**src/rtl/riscv_test_monitor.sv**
```systemverilog
// End-of-test monitor for riscv-tests: detects completion by end-PC match and/or tohost store,
// then latches pass/fail/timeout, the failing test number and the elapsed run-cycle count.
module riscv_test_monitor #(
    parameter int unsigned           XLEN         = 32,
    parameter int unsigned           MODE         = 0,
    parameter logic [XLEN-1:0]       END_PC       = 'h44,
    parameter int unsigned           MATCH_CYCLES = 1,
    parameter logic [XLEN-1:0]       TOHOST_ADDR  = 'h1000,
    parameter int unsigned           TIMEOUT      = 6000,
    parameter int unsigned           CNT_W        = 32
) (
    input  logic             clk,
    input  logic             rst,
    input  logic             pc_valid,
    input  logic [XLEN-1:0]  pc,
    input  logic [XLEN-1:0]  gp,
    input  logic             st_valid,
    input  logic [XLEN-1:0]  st_addr,
    input  logic [XLEN-1:0]  st_data,
    output logic             done,
    output logic             pass,
    output logic             fail,
    output logic             timeout,
    output logic [XLEN-2:0]  test_num,
    output logic [CNT_W-1:0] cycles
);

    typedef enum logic {RUN, DONE} state_t;

    localparam bit               PC_EN    = (MODE == 0) || (MODE == 2);
    localparam bit               TH_EN    = (MODE == 1) || (MODE == 2);
    localparam logic [7:0]       MATCH_LAST = 8'(MATCH_CYCLES - 1);
    localparam logic [CNT_W-1:0] TO_LAST  = CNT_W'(TIMEOUT - 1);

    state_t           state, state_d;
    logic [7:0]       match_cnt, match_cnt_d;
    logic             done_d, pass_d, fail_d, timeout_d;
    logic [XLEN-2:0]  test_num_d;
    logic [CNT_W-1:0] cycles_d;

    logic             pc_hit, pc_miss, pc_evt, th_evt, evt;
    logic [XLEN-1:0]  result;

    // Data inputs only matter under their valid qualifier, so X on an idle bus never propagates.
    always_comb begin
        pc_hit  = PC_EN && pc_valid && (pc == END_PC);
        pc_miss = PC_EN && pc_valid && (pc != END_PC);
        pc_evt  = pc_hit && (match_cnt == MATCH_LAST);
        th_evt  = TH_EN && st_valid && (st_addr == TOHOST_ADDR) && st_data[0];
        evt     = pc_evt || th_evt;
        result  = th_evt ? st_data : gp;
    end

    // NOTE: every output of this block gets its hold value first, so no path can infer a latch.
    always_comb begin
        state_d     = state;
        match_cnt_d = match_cnt;
        done_d      = done;
        pass_d      = pass;
        fail_d      = fail;
        timeout_d   = timeout;
        test_num_d  = test_num;
        cycles_d    = cycles;

        if (state == RUN) begin
            cycles_d = (cycles == '1) ? cycles : cycles + CNT_W'(1);

            if (pc_hit && match_cnt != 8'hFF)
                match_cnt_d = match_cnt + 8'd1;
            else if (pc_miss)
                match_cnt_d = '0;

            // A completion event in the final cycle outranks the timeout.
            if (evt) begin
                state_d = DONE;
                done_d  = 1'b1;
                if (result == XLEN'(1)) begin
                    pass_d     = 1'b1;
                    test_num_d = '0;
                end else begin
                    fail_d     = 1'b1;
                    test_num_d = result[XLEN-1:1];
                end
            end else if (cycles == TO_LAST) begin
                state_d   = DONE;
                done_d    = 1'b1;
                timeout_d = 1'b1;
            end
        end
    end

    // NOTE: state is updated with non-blocking assignments so all registers see pre-edge values.
    always_ff @(posedge clk) begin
        if (!rst) begin
            state     <= RUN;
            match_cnt <= '0;
            done      <= 1'b0;
            pass      <= 1'b0;
            fail      <= 1'b0;
            timeout   <= 1'b0;
            test_num  <= '0;
            cycles    <= '0;
        end else begin
            state     <= state_d;
            match_cnt <= match_cnt_d;
            done      <= done_d;
            pass      <= pass_d;
            fail      <= fail_d;
            timeout   <= timeout_d;
            test_num  <= test_num_d;
            cycles    <= cycles_d;
        end
    end

endmodule

```
**config.mk**
```make
export PLATFORM = ihp-sg13g2
export DESIGN_NAME = riscv_test_monitor
export DESIGN_NICKNAME = d
export VERILOG_FILES = /design/src/rtl/riscv_test_monitor.sv
export SDC_FILE = /design/constraint.sdc
export NUM_CORES = 1
export LEC_CHECK = 0
export ABC_AREA = 1
export BUFFER_PORTS_ARGS = -buffer_cell sg13g2_buf_2
export CAP_MARGIN = 20
export CORE_UTILIZATION = 45
export DETAILED_ROUTE_END_ITERATION = 8
export PLACE_DENSITY = 0.79
export SYNTH_ARGS = -nofsm -noshare
export SYNTH_HDL_FRONTEND = slang
export SYNTH_SLANG_ARGS = --single-unit
```
**constraint.sdc**
```tcl
create_clock -name clk -period 1.9 [get_ports clk]
set_input_delay 0.19 -clock clk [delete_from_list [all_inputs] [get_ports clk]]
set_output_delay 0.19 -clock clk [all_outputs]
set_load 0.03 [all_outputs]
```
==> flow_metrics.py, run 1 <==
metrics = {
    "synth": {
        "yosys_warnings": 1,
        "synthCells": 528,
        "synth_area_per_cell_um2": 14.4,
        "synth_seq_area_share_pct": 49.1,
        "ys_ff_latch": 76,
        "mappedNetlistArea_mm2": 0.00758,
        "synth_cell_types": 27,
    },
    "finish": {
        "areaGrowthSynthToFinish_pct": 36.2,
        "final_area_mm2": 0.0103,
        "drive_gt1_share_pct": 23.4,
        "antennaDiodeCount": 0,
        "final_nets": 936,
    },
    "clock_tree": {
        "cts.clk_slew.worst_paths_ps": 40,
        "cts_root_buf": "buf_4",
        "cts_buffers": 17,
        "insertion_delay_ps": 340,
        "cts_buffer_depth": 2,
        "h-tree-depth": 4,
        "cts_sinks": 76,
        "cts_tree": "built",
    },
    "worst_setup_path": {
        "crit_arrival_ps": 2120,
        "cp-end-kind": "register",
        "regToRegStartpoint": "cycles[1]",
        "start_kind": "register",
        "critPathRequiredTime_ps": 2100,
        "rrSetupSlack_ps": -20,
        "crit_start": "cycles[1]",
        "r2r_cells": 14,
        "cp_max_fo": 7,
        "crit_type": "register to register",
        "crit_end": "cycles[25]",
        "rr_endpoint": "cycles[25]",
    },
    "global_routing": {
        "grt.total_usage_pct": 9.07,
        "grt_max_degree": 17,
        "grt_overflow_total": 0,
        "antenna_found_initial": 0,
        "grt_first_pass_wirelength_mm": 27.9,
        "first_global_vias": 4360,
    },
    "placement": {
        "routabilityCongestion": 0.586,
        "dp_slack_ps": -90.6,
        "dp_hpwl_mm": 14.4,
        "placed_area_mm2": 0.00957,
        "io_buffers": 133,
    },
    "floorplanning": {
        "core_mm2": 0.0161,
        "io_pins": 199,
        "die_y_um": 165,
        "start_util_pct": 47.0,
        "placementRows": 33,
        "die_area_mm2": 0.0271,
        "die_x_um": 165,
        "n_tap_cell": 0,
    },
    "timing": {
        "fin_crit_ps": 1920,
        "drv_fanout": 1,
        "fin_crit_sh_pct": 101,
        "worstMarginPinSlew_ps": 370,
        "clock_skew_ps": 8.77,
        "setup_viol": 9,
        "maxSlewHeadroom_pct": 85.2,
        "finalMaxSlewViolations": 0,
        "final-hold-violation-count": 0,
        "rsz0062_at_grt": "yes",
        "fmax_ghz": 0.521,
        "fin_ws_ps": -18.8,
    },
    "flow_run": {
        "maxCapViolCount": 0,
    },
    "detailed_routing": {
        "ant_nets": 0,
        "routed_wl_mm": 18.1,
        "drtIter0Drc": 352,
        "via_count": 4448,
        "drc": 0,
        "drt-pass1-iter-count": 4,
        "drt-wirelength-per-cell_um": 22.2,
        "post_drt_via_cell_ratio": 5.44,
    },
    "hold_path": {
        "hp-start": "gp[14]",
        "min_path_type": "primary input to register",
    },
    "power": {
        "p_total_w": 0.00349,
        "ir_drop_uv": 6910,
        "p_per_area_mw_per_mm2": 338,
        "power.leakage_nw": 417,
    },
    "run_status": {
        "outcome": "finished with violations",
        "violations": "max-fanout violations, negative setup slack",
    },
}
[power breakdown]
part | switching (W) | internal [W]
Sequential | 0.00000316 | 0.00217
Combinational | 0.0000874 | 0.0000617
Clock | 0.000458 | 0.000706
[stage by stage]
step | setup TNS, ps | utilization (%) | std cells | hold WS [ps]
after global routing | -4810 | 64.1 | 817 | 1.24
final | -98.9 | 64.1 | 817 | 24.6
after floorplan | -803 | - | 603 | 275
after CTS | -3.16 | 63.3 | 813 | 13.1
after detailed placement | -1030 | 59.4 | 770 | 278
after global placement | -188 | 59.4 | 770 | 273
[cells by family after synthesis]
kind of cell / Yosys count / synth area share [%]
simple gates: 225 / 26.2
compound gates: 100 / 12.0
other cells: 1 / 0.0958
xor+xnor: 19 / 3.64
flops: 76 / 49.1
buf+inv: 107 / 8.91
[layout make-up]
cell class	count	area [um2]
Fill cell	836	5790
Timing Repair Buffer	210	1900
Inverter	79	435
Clock buffer	28	472
Clock inverter	4	21.8
Multi-Input combinational cell	344	3210
Tie cell	76	552
Sequential cell	76	3730
[cells in the final DEF, fill, tap and decap left out, drive strengths merged]
cell,instances
a21o,1
a21oi,64
and2,2
and3,2
buf,236
dfrbpq,76
dlygate4sd3,2
inv,83
nand2,67
nand2b,5
nand3,35
nand4,17
nor2,43
nor2b,6
nor3,23
nor4,24
o21ai,35
or2,1
tiehi,76
xnor2,16
xor2,3
[flip-flops by register name, indices dropped and copies added, names as in the netlist]
signal	flops
cycles	32
fail	1
state	1
timeout	1
test_num	31
pass	1
match_cnt	8
done	1
[synth_stat cells]
cell type	n	share of area (%)
xor2_1	3	0.57
nor2_1	42	4.0
buf_2	3	0.36
nor4_1	24	3.4
nand3_1	35	4.2
nor3_1	16	1.9
a21oi_1	64	7.7
nand4_1	17	2.4
and2_1	2	0.24
nor2_2	1	0.14
nor2b_1	6	0.72
xnor2_1	16	3.1
o21ai_1	35	4.2
nand2_1	65	6.2
and3_1	2	0.34
buf_4	2	0.38
tiehi	1	0.096
or2_1	1	0.12
buf_1	22	2.1
buf_8	1	0.31
a21o_1	1	0.17
nand2_2	2	0.29
nand2b_1	5	0.60
inv_4	1	0.14
inv_1	78	5.6
nor3_2	7	1.5
dfrbpq_1	76	49
[worst min-delay path by stage]
stage	slack, ps	cells after the start	endpoint
2_1_floorplan	280	2	match_cnt[2]
3_3_place_gp	270	2	pass
6_report	20	3	test_num[13]
5_1_grt	1	3	test_num[15]
3_5_place_dp	280	2	timeout
4_1_cts	10	3	test_num[15]
[per-layer routing]
metal	up-vias	share of wire [%]	global-route usage (%)	routed length (um)
Metal1	2303	-	-	-
Metal2	1956	51	23.2	9280
Metal3	189	43	13.9	7880
Metal4	0	5.3	0.236	959
Metal5	-	0	0	0
[worst max-delay path, cell delays in order (launching register included)]
cell and delay, ps:
dfrbpq_2 190, nand2_2 70, nor3_2 90, nand4_1 110, buf_2 110, nor3_2 80, nand4_1 180, nor3_2 150
nand3_1 150, nor3_2 110, nand3_1 140, nand2_2 130, buf_2 140, nand2_1 60, a21oi_1 80
[repair_timing]
action	CTS	global route
cloned	0	0
gates resized for setup	9	12
pin swaps	6	6
setup endpoints to repair	30	32
endpoints found under the hold margin	0	2
hold buffers	0	2
setup buffers	11	6
(Power assumes the default switching activity.)
==> inputs of run 2 (changes only) <==
--- a/config.mk
+++ b/config.mk
@@ -8,9 +8,9 @@
 export ABC_AREA = 1
 export BUFFER_PORTS_ARGS = -buffer_cell sg13g2_buf_2
 export CAP_MARGIN = 20
-export CORE_UTILIZATION = 45
+export CORE_UTILIZATION = 38
 export DETAILED_ROUTE_END_ITERATION = 8
-export PLACE_DENSITY = 0.79
+export PLACE_DENSITY = 0.68
 export SYNTH_ARGS = -nofsm -noshare
 export SYNTH_HDL_FRONTEND = slang
 export SYNTH_SLANG_ARGS = --single-unit
==> run 2 against run 1 <==
Compared with the run above: the flow still finishes with violations (max-fanout violations, negative setup slack); sequential share of layout area shrank 1.4 points; clock power grew 62%; sequential cell count unchanged; die area up 14%; critical endpoint is now cycles[4]; largest cell class unchanged; highest routed layer unchanged.
==> flow_metrics.py, run 2 (synthesis gave the netlist of run 1 again) <==
metrics = {
    "detailed_routing": {
        "drc": 0,
        "post_drt_via_cell_ratio": 5.21,
        "drt-wirelength-per-cell_um": 21.6,
        "via_count": 4245,
        "ant_nets": 0,
        "wl_metal3_mm": 8.13,
        "drt-pass1-iter-count": 4,
        "drt-metal2-wl_mm": 9.12,
        "top_layer_used": "Metal4",
        "wl_metal4_um": 370,
        "routed_wl_mm": 17.6,
        "drtIter0Drc": 228,
    },
    "worst_setup_path": {
        "cp_top_family": "simple AND/OR/NAND/NOR gates",
        "regToRegStartpoint": "cycles[0]",
        "cp_common_cell": "nor3_2",
        "crit_type": "register to register",
        "start_kind": "register",
        "max_stage_delay_ps": 200,
        "slowest_stage": "dfrbpq_2",
        "path_cells": "nand2_2 > nor3_2 > nand4_1 > buf_2 > nor3_2 > nand4_1 > nor3_2 > nand3_1 > nor3_2 > nand3_1 > buf_1 > nand2_2 > buf_8 > buf_2 > nand2_1 > a21oi_1",
        "crit_arrival_ps": 2100,
        "crit_start": "cycles[0]",
        "rrSetupSlack_ps": -30,
        "cp_max_fo": 6,
        "cp-end-kind": "register",
        "critPathRequiredTime_ps": 2060,
        "crit_buf_inv": 4,
    },
    "timing": {
        "drv_fanout": 1,
        "clock_skew_ps": 5.09,
        "final-hold-violation-count": 0,
        "fin_crit_ps": 1930,
        "fin_ws_ps": -34.2,
        "fin_crit_sh_pct": 102,
        "fmax_ghz": 0.517,
        "finalSetupTns_ps": -182,
        "whs_ps": 76.2,
        "finalMaxSlewViolations": 0,
        "setup_viol": 14,
        "maxSlewHeadroom_pct": 85.9,
        "worstMarginPinSlew_ps": 352,
        "rsz0062_at_grt": "yes",
    },
    "finish": {
        "fill_cells": 1063,
        "final_area_mm2": 0.0107,
        "layout_commonest_cell": "buf_2",
        "top_regs": "cycles: 32 flops, test_num: 31 flops, match_cnt: 8 flops",
        "most-common-layout-cells": "buf_2 (142), inv_1 (80), tiehi (76)",
        "antennaDiodeCount": 0,
        "areaGrowthSynthToFinish_pct": 41.5,
        "largest-register": "cycles",
        "drive_gt1_share_pct": 25.1,
        "final_nets": 933,
        "largest_register_ff_count": 32,
    },
    "clock_tree": {
        "cts_buffer_depth": 2,
        "h-tree-depth": 4,
        "cts_tree": "built",
        "cts_root_buf": "buf_8",
        "insertion_delay_ps": 290,
        "hold_buffers": 0,
        "cts_buffers": 17,
        "cts_sinks": 76,
        "cts.clk_slew.worst_paths_ps": 30,
    },
    "placement": {
        "io_buffers": 133,
        "placed_area_mm2": 0.00958,
        "dp_hpwl_mm": 14.1,
        "routabilityCongestion": 0.603,
    },
    "run_status": {
        "violations": "max-fanout violations, negative setup slack",
        "outcome": "finished with violations",
    },
    "floorplanning": {
        "die_area_mm2": 0.0310,
        "n_tap_cell": 0,
        "die_y_um": 176,
        "core_mm2": 0.0191,
        "die_x_um": 176,
        "placementRows": 36,
        "io_pins": 199,
        "start_util_pct": 39.6,
    },
    "hold_path": {
        "hp-start": "gp[10]",
        "min_path_type": "primary input to register",
    },
    "global_routing": {
        "grt_first_pass_wirelength_mm": 27.0,
        "grt_overflow_total": 0,
        "antenna_found_initial": 0,
        "first_global_vias": 4302,
        "grt.total_usage_pct": 7.55,
        "grt_max_degree": 17,
    },
    "power": {
        "p_total_w": 0.00421,
        "p_per_area_mw_per_mm2": 392,
        "ir_drop_uv": 4740,
        "power.leakage_nw": 592,
    },
    "flow_run": {
        "maxCapViolCount": 0,
    },
}
[run 2: metrics by stage]
step | instances | utilization (%) | setup slack [ps]
global placement | 767 | 50.1 | -0.814
floorplan | 603 | - | -40.6
CTS | 801 | 54.6 | 3.44
finish | 814 | 56.0 | -34.2
detailed placement | 767 | 50.1 | -15.4
global route | 814 | 56.0 | -159
[run 2: what timing repair did]
item	in CTS	in global routing
hold endpoints to repair	0	0
pin swaps	1	7
setup buffers	2	13
setup endpoints to repair	30	32
resized for setup	0	30
[run 2: worst paths after layout]
check	end	cells past startpoint
hold / removal	test_num[9]	3
setup / recovery	cycles[4]	16
hold reg to reg	timeout	2
setup reg to reg	cycles[4]	16
[run 2: power breakdown]
group / switching [W] / internal, W / total [W]
Combinational: 0.0000863 / 0.0000597 / 0.000146
Clock: 0.000552 / 0.00133 / 0.00188
Sequential: 0.00000421 / 0.00218 / 0.00218
[run 2: final cells by class]
type / count / area (um2) / area share, %
Clock buffer: 28 / 829 / 7.74
Timing Repair Buffer: 207 / 1890 / 17.6
Sequential cell: 76 / 3730 / 34.8
Inverter: 79 / 439 / 4.10
Multi-Input combinational cell: 344 / 3260 / 30.4
Clock inverter: 4 / 21.8 / 0.203
Tie cell: 76 / 552 / 5.15
[run 2: routing by layer]
metal,vias to the layer above,track usage [%]
Metal2,1860,18.4
Metal5,-,0
Metal1,2296,-
Metal3,89,12.5
Metal4,0,0
[run 2: worst min-delay path, cell delays in order]
cell and delay (ps):
buf_2 60, inv_1 30, a21oi_1 50
==> inputs of run 3 (changes only) <==
--- a/config.mk
+++ b/config.mk
@@ -6,11 +6,10 @@
 export NUM_CORES = 1
 export LEC_CHECK = 0
 export ABC_AREA = 1
-export BUFFER_PORTS_ARGS = -buffer_cell sg13g2_buf_2
 export CAP_MARGIN = 20
 export CORE_UTILIZATION = 38
 export DETAILED_ROUTE_END_ITERATION = 8
-export PLACE_DENSITY = 0.68
+export DONT_BUFFER_PORTS = 1
 export SYNTH_ARGS = -nofsm -noshare
 export SYNTH_HDL_FRONTEND = slang
 export SYNTH_SLANG_ARGS = --single-unit
==> constraint.sdc (replaced) <==
create_clock -name clk -period 2.1 [get_ports clk]
set_input_delay 0.21 -clock clk [delete_from_list [all_inputs] [get_ports clk]]
set_output_delay 0.21 -clock clk [all_outputs]
set_load 0.03 [all_outputs]
==> run 3 against run 2 <==
Compared with the run above: the flow finishes with violations (max-fanout violations); count of clock-buffer cells in the layout is 11 lower; sequential power is 9.6% lower; sequential share of layout area is 4.1 points higher; clock skew is 4.5 ps higher; critical path type unchanged; highest routed layer is now Metal5.
==> flow_metrics.py, run 3 (synthesis gave the netlist of run 1 again) <==
metrics = {
    "detailed_routing": {
        "post_drt_via_cell_ratio": 5.69,
        "ant_nets": 0,
        "drt-pass1-iter-count": 5,
        "via_count": 3886,
        "routed_wl_mm": 17.2,
        "wl_metal4_um": 569,
        "wl_metal3_mm": 8.05,
        "drt-metal2-wl_mm": 8.60,
        "drt-wirelength-per-cell_um": 25.2,
        "drc": 0,
        "drtIter0Drc": 195,
    },
    "timing": {
        "finalSetupTns_ps": 0,
        "worstMarginPinSlew_ps": 358,
        "whs_ps": 7.25,
        "final-hold-violation-count": 0,
        "fin_crit_sh_pct": 94.0,
        "setup_viol": 0,
        "maxSlewHeadroom_pct": 85.7,
        "fin_crit_ps": 1970,
        "fin_ws_ps": 125,
        "clock_skew_ps": 9.62,
        "fmax_ghz": 0.506,
        "drv_fanout": 1,
        "finalMaxSlewViolations": 0,
    },
    "finish": {
        "multiInputGateArea_mm2": 0.00318,
        "areaGrowthSynthToFinish_pct": 26.4,
        "largest_register_ff_count": 32,
        "register_area_mm2": 0.00373,
        "layout_commonest_cell": "inv_1",
        "top_regs": "cycles: 32 flops, test_num: 31 flops, match_cnt: 8 flops",
        "final_nets": 813,
        "most-common-layout-cells": "inv_1 (82), tiehi (76), dfrbpq_1 (73)",
        "final_area_mm2": 0.00958,
        "drive_gt1_share_pct": 6.44,
        "antennaDiodeCount": 0,
        "fin_cells": 683,
        "largest-register": "cycles",
        "fill_cells": 1141,
    },
    "global_routing": {
        "first_global_vias": 3741,
        "grt.total_usage_pct": 7.47,
        "antenna_found_initial": 0,
        "grt_overflow_total": 0,
        "grt_first_pass_wirelength_mm": 25.8,
        "grt_max_degree": 47,
    },
    "worst_setup_path": {
        "crit_arrival_ps": 2140,
        "crit_type": "register to register",
        "cp_max_fo": 7,
        "critPathRequiredTime_ps": 2270,
        "start_kind": "register",
        "cp-end-kind": "register",
    },
    "power": {
        "power.leakage_nw": 641,
        "p_per_area_mw_per_mm2": 385,
        "ir_drop_uv": 10100,
    },
    "placement": {
        "routabilityCongestion": 0.615,
        "dp_hpwl_mm": 13.2,
        "place_inst": 629,
        "io_buffers": 0,
        "dp_slack_ps": -43.0,
        "placed_area_mm2": 0.00827,
    },
    "clock_tree": {
        "cts_root_buf": "buf_8",
        "cts_sinks": 76,
        "cts_buffers": 17,
        "h-tree-depth": 4,
        "cts_tree": "built",
        "cts_buffer_depth": 2,
        "insertion_delay_ps": 300,
        "cts.clk_slew.worst_paths_ps": 30,
    },
    "floorplanning": {
        "die_x_um": 176,
        "io_pins": 199,
        "start_util_pct": 39.6,
        "die_area_mm2": 0.0310,
        "n_tap_cell": 0,
        "core_mm2": 0.0191,
        "die_y_um": 176,
        "placementRows": 36,
    },
    "run_status": {
        "outcome": "finished with violations",
        "violations": "max-fanout violations",
    },
    "hold_path": {
        "min_path_type": "primary input to register",
    },
    "flow_run": {
        "maxCapViolCount": 0,
    },
}
## run 3: timing repair
action                     4_1_cts  5_1_grt
resized for setup                2       17
hold buffers                    14        7
hold endpoints to repair        14        4
setup endpoints to repair        6       32
setup buffers                    0       12
pin swaps                        1        6
## run 3: worst paths after layout
kind,startpoint,to,cells past startpoint,slack (ps)
setup / recovery,cycles[1],cycles[6],14,130
hold reg to reg,match_cnt[2],match_cnt[2],2,300
setup reg to reg,cycles[1],cycles[6],14,130
hold / removal,rst,cycles[0],2,7
## run 3: area by class of cell
type	instances	share of cell area [%]
clock buffer	17	7.82
clock inverter	4	0.227
inverter	79	4.55
multi-input combinational	344	33.2
sequential	76	38.9
tie	76	5.76
timing repair buffer	87	9.47
## run 3: routing by layer
layer	global-route usage [%]	part of all wire [%]	vias to the layer above
Metal2	17.6	50	1739
Metal1	-	-	2041
Metal4	0.117	3.3	4
Metal3	12.6	47	102
Metal5	0	0.029	-
## run 3: through the flow
stage                     util (%)  total power (W)
after floorplan                  -          0.00205
after global placement        43.2          0.00205
after detailed placement      43.2          0.00205
after CTS                     48.5          0.00372
after global routing          50.0          0.00380
final                         50.0          0.00369
## run 3: critical path, cell delays in order (launching register included)
cell      delay, ps
dfrbpq_2        200
nand2_2          70
nor3_2           90
nand4_1         100
buf_2           110
nor3_2           80
nand4_1         160
nor3_2          160
nand3_1         170
nor3_2          140
nand3_1         150
buf_4           130
buf_1           140
nand3_1          70
a21oi_1          70
## run 3: power by group
group	switching (W)	total [W]	internal, W
clock	0.000479	0.00162	0.00114
combinational	0.0000554	0.0000948	0.0000393
sequential	0.00000401	0.00197	0.00197
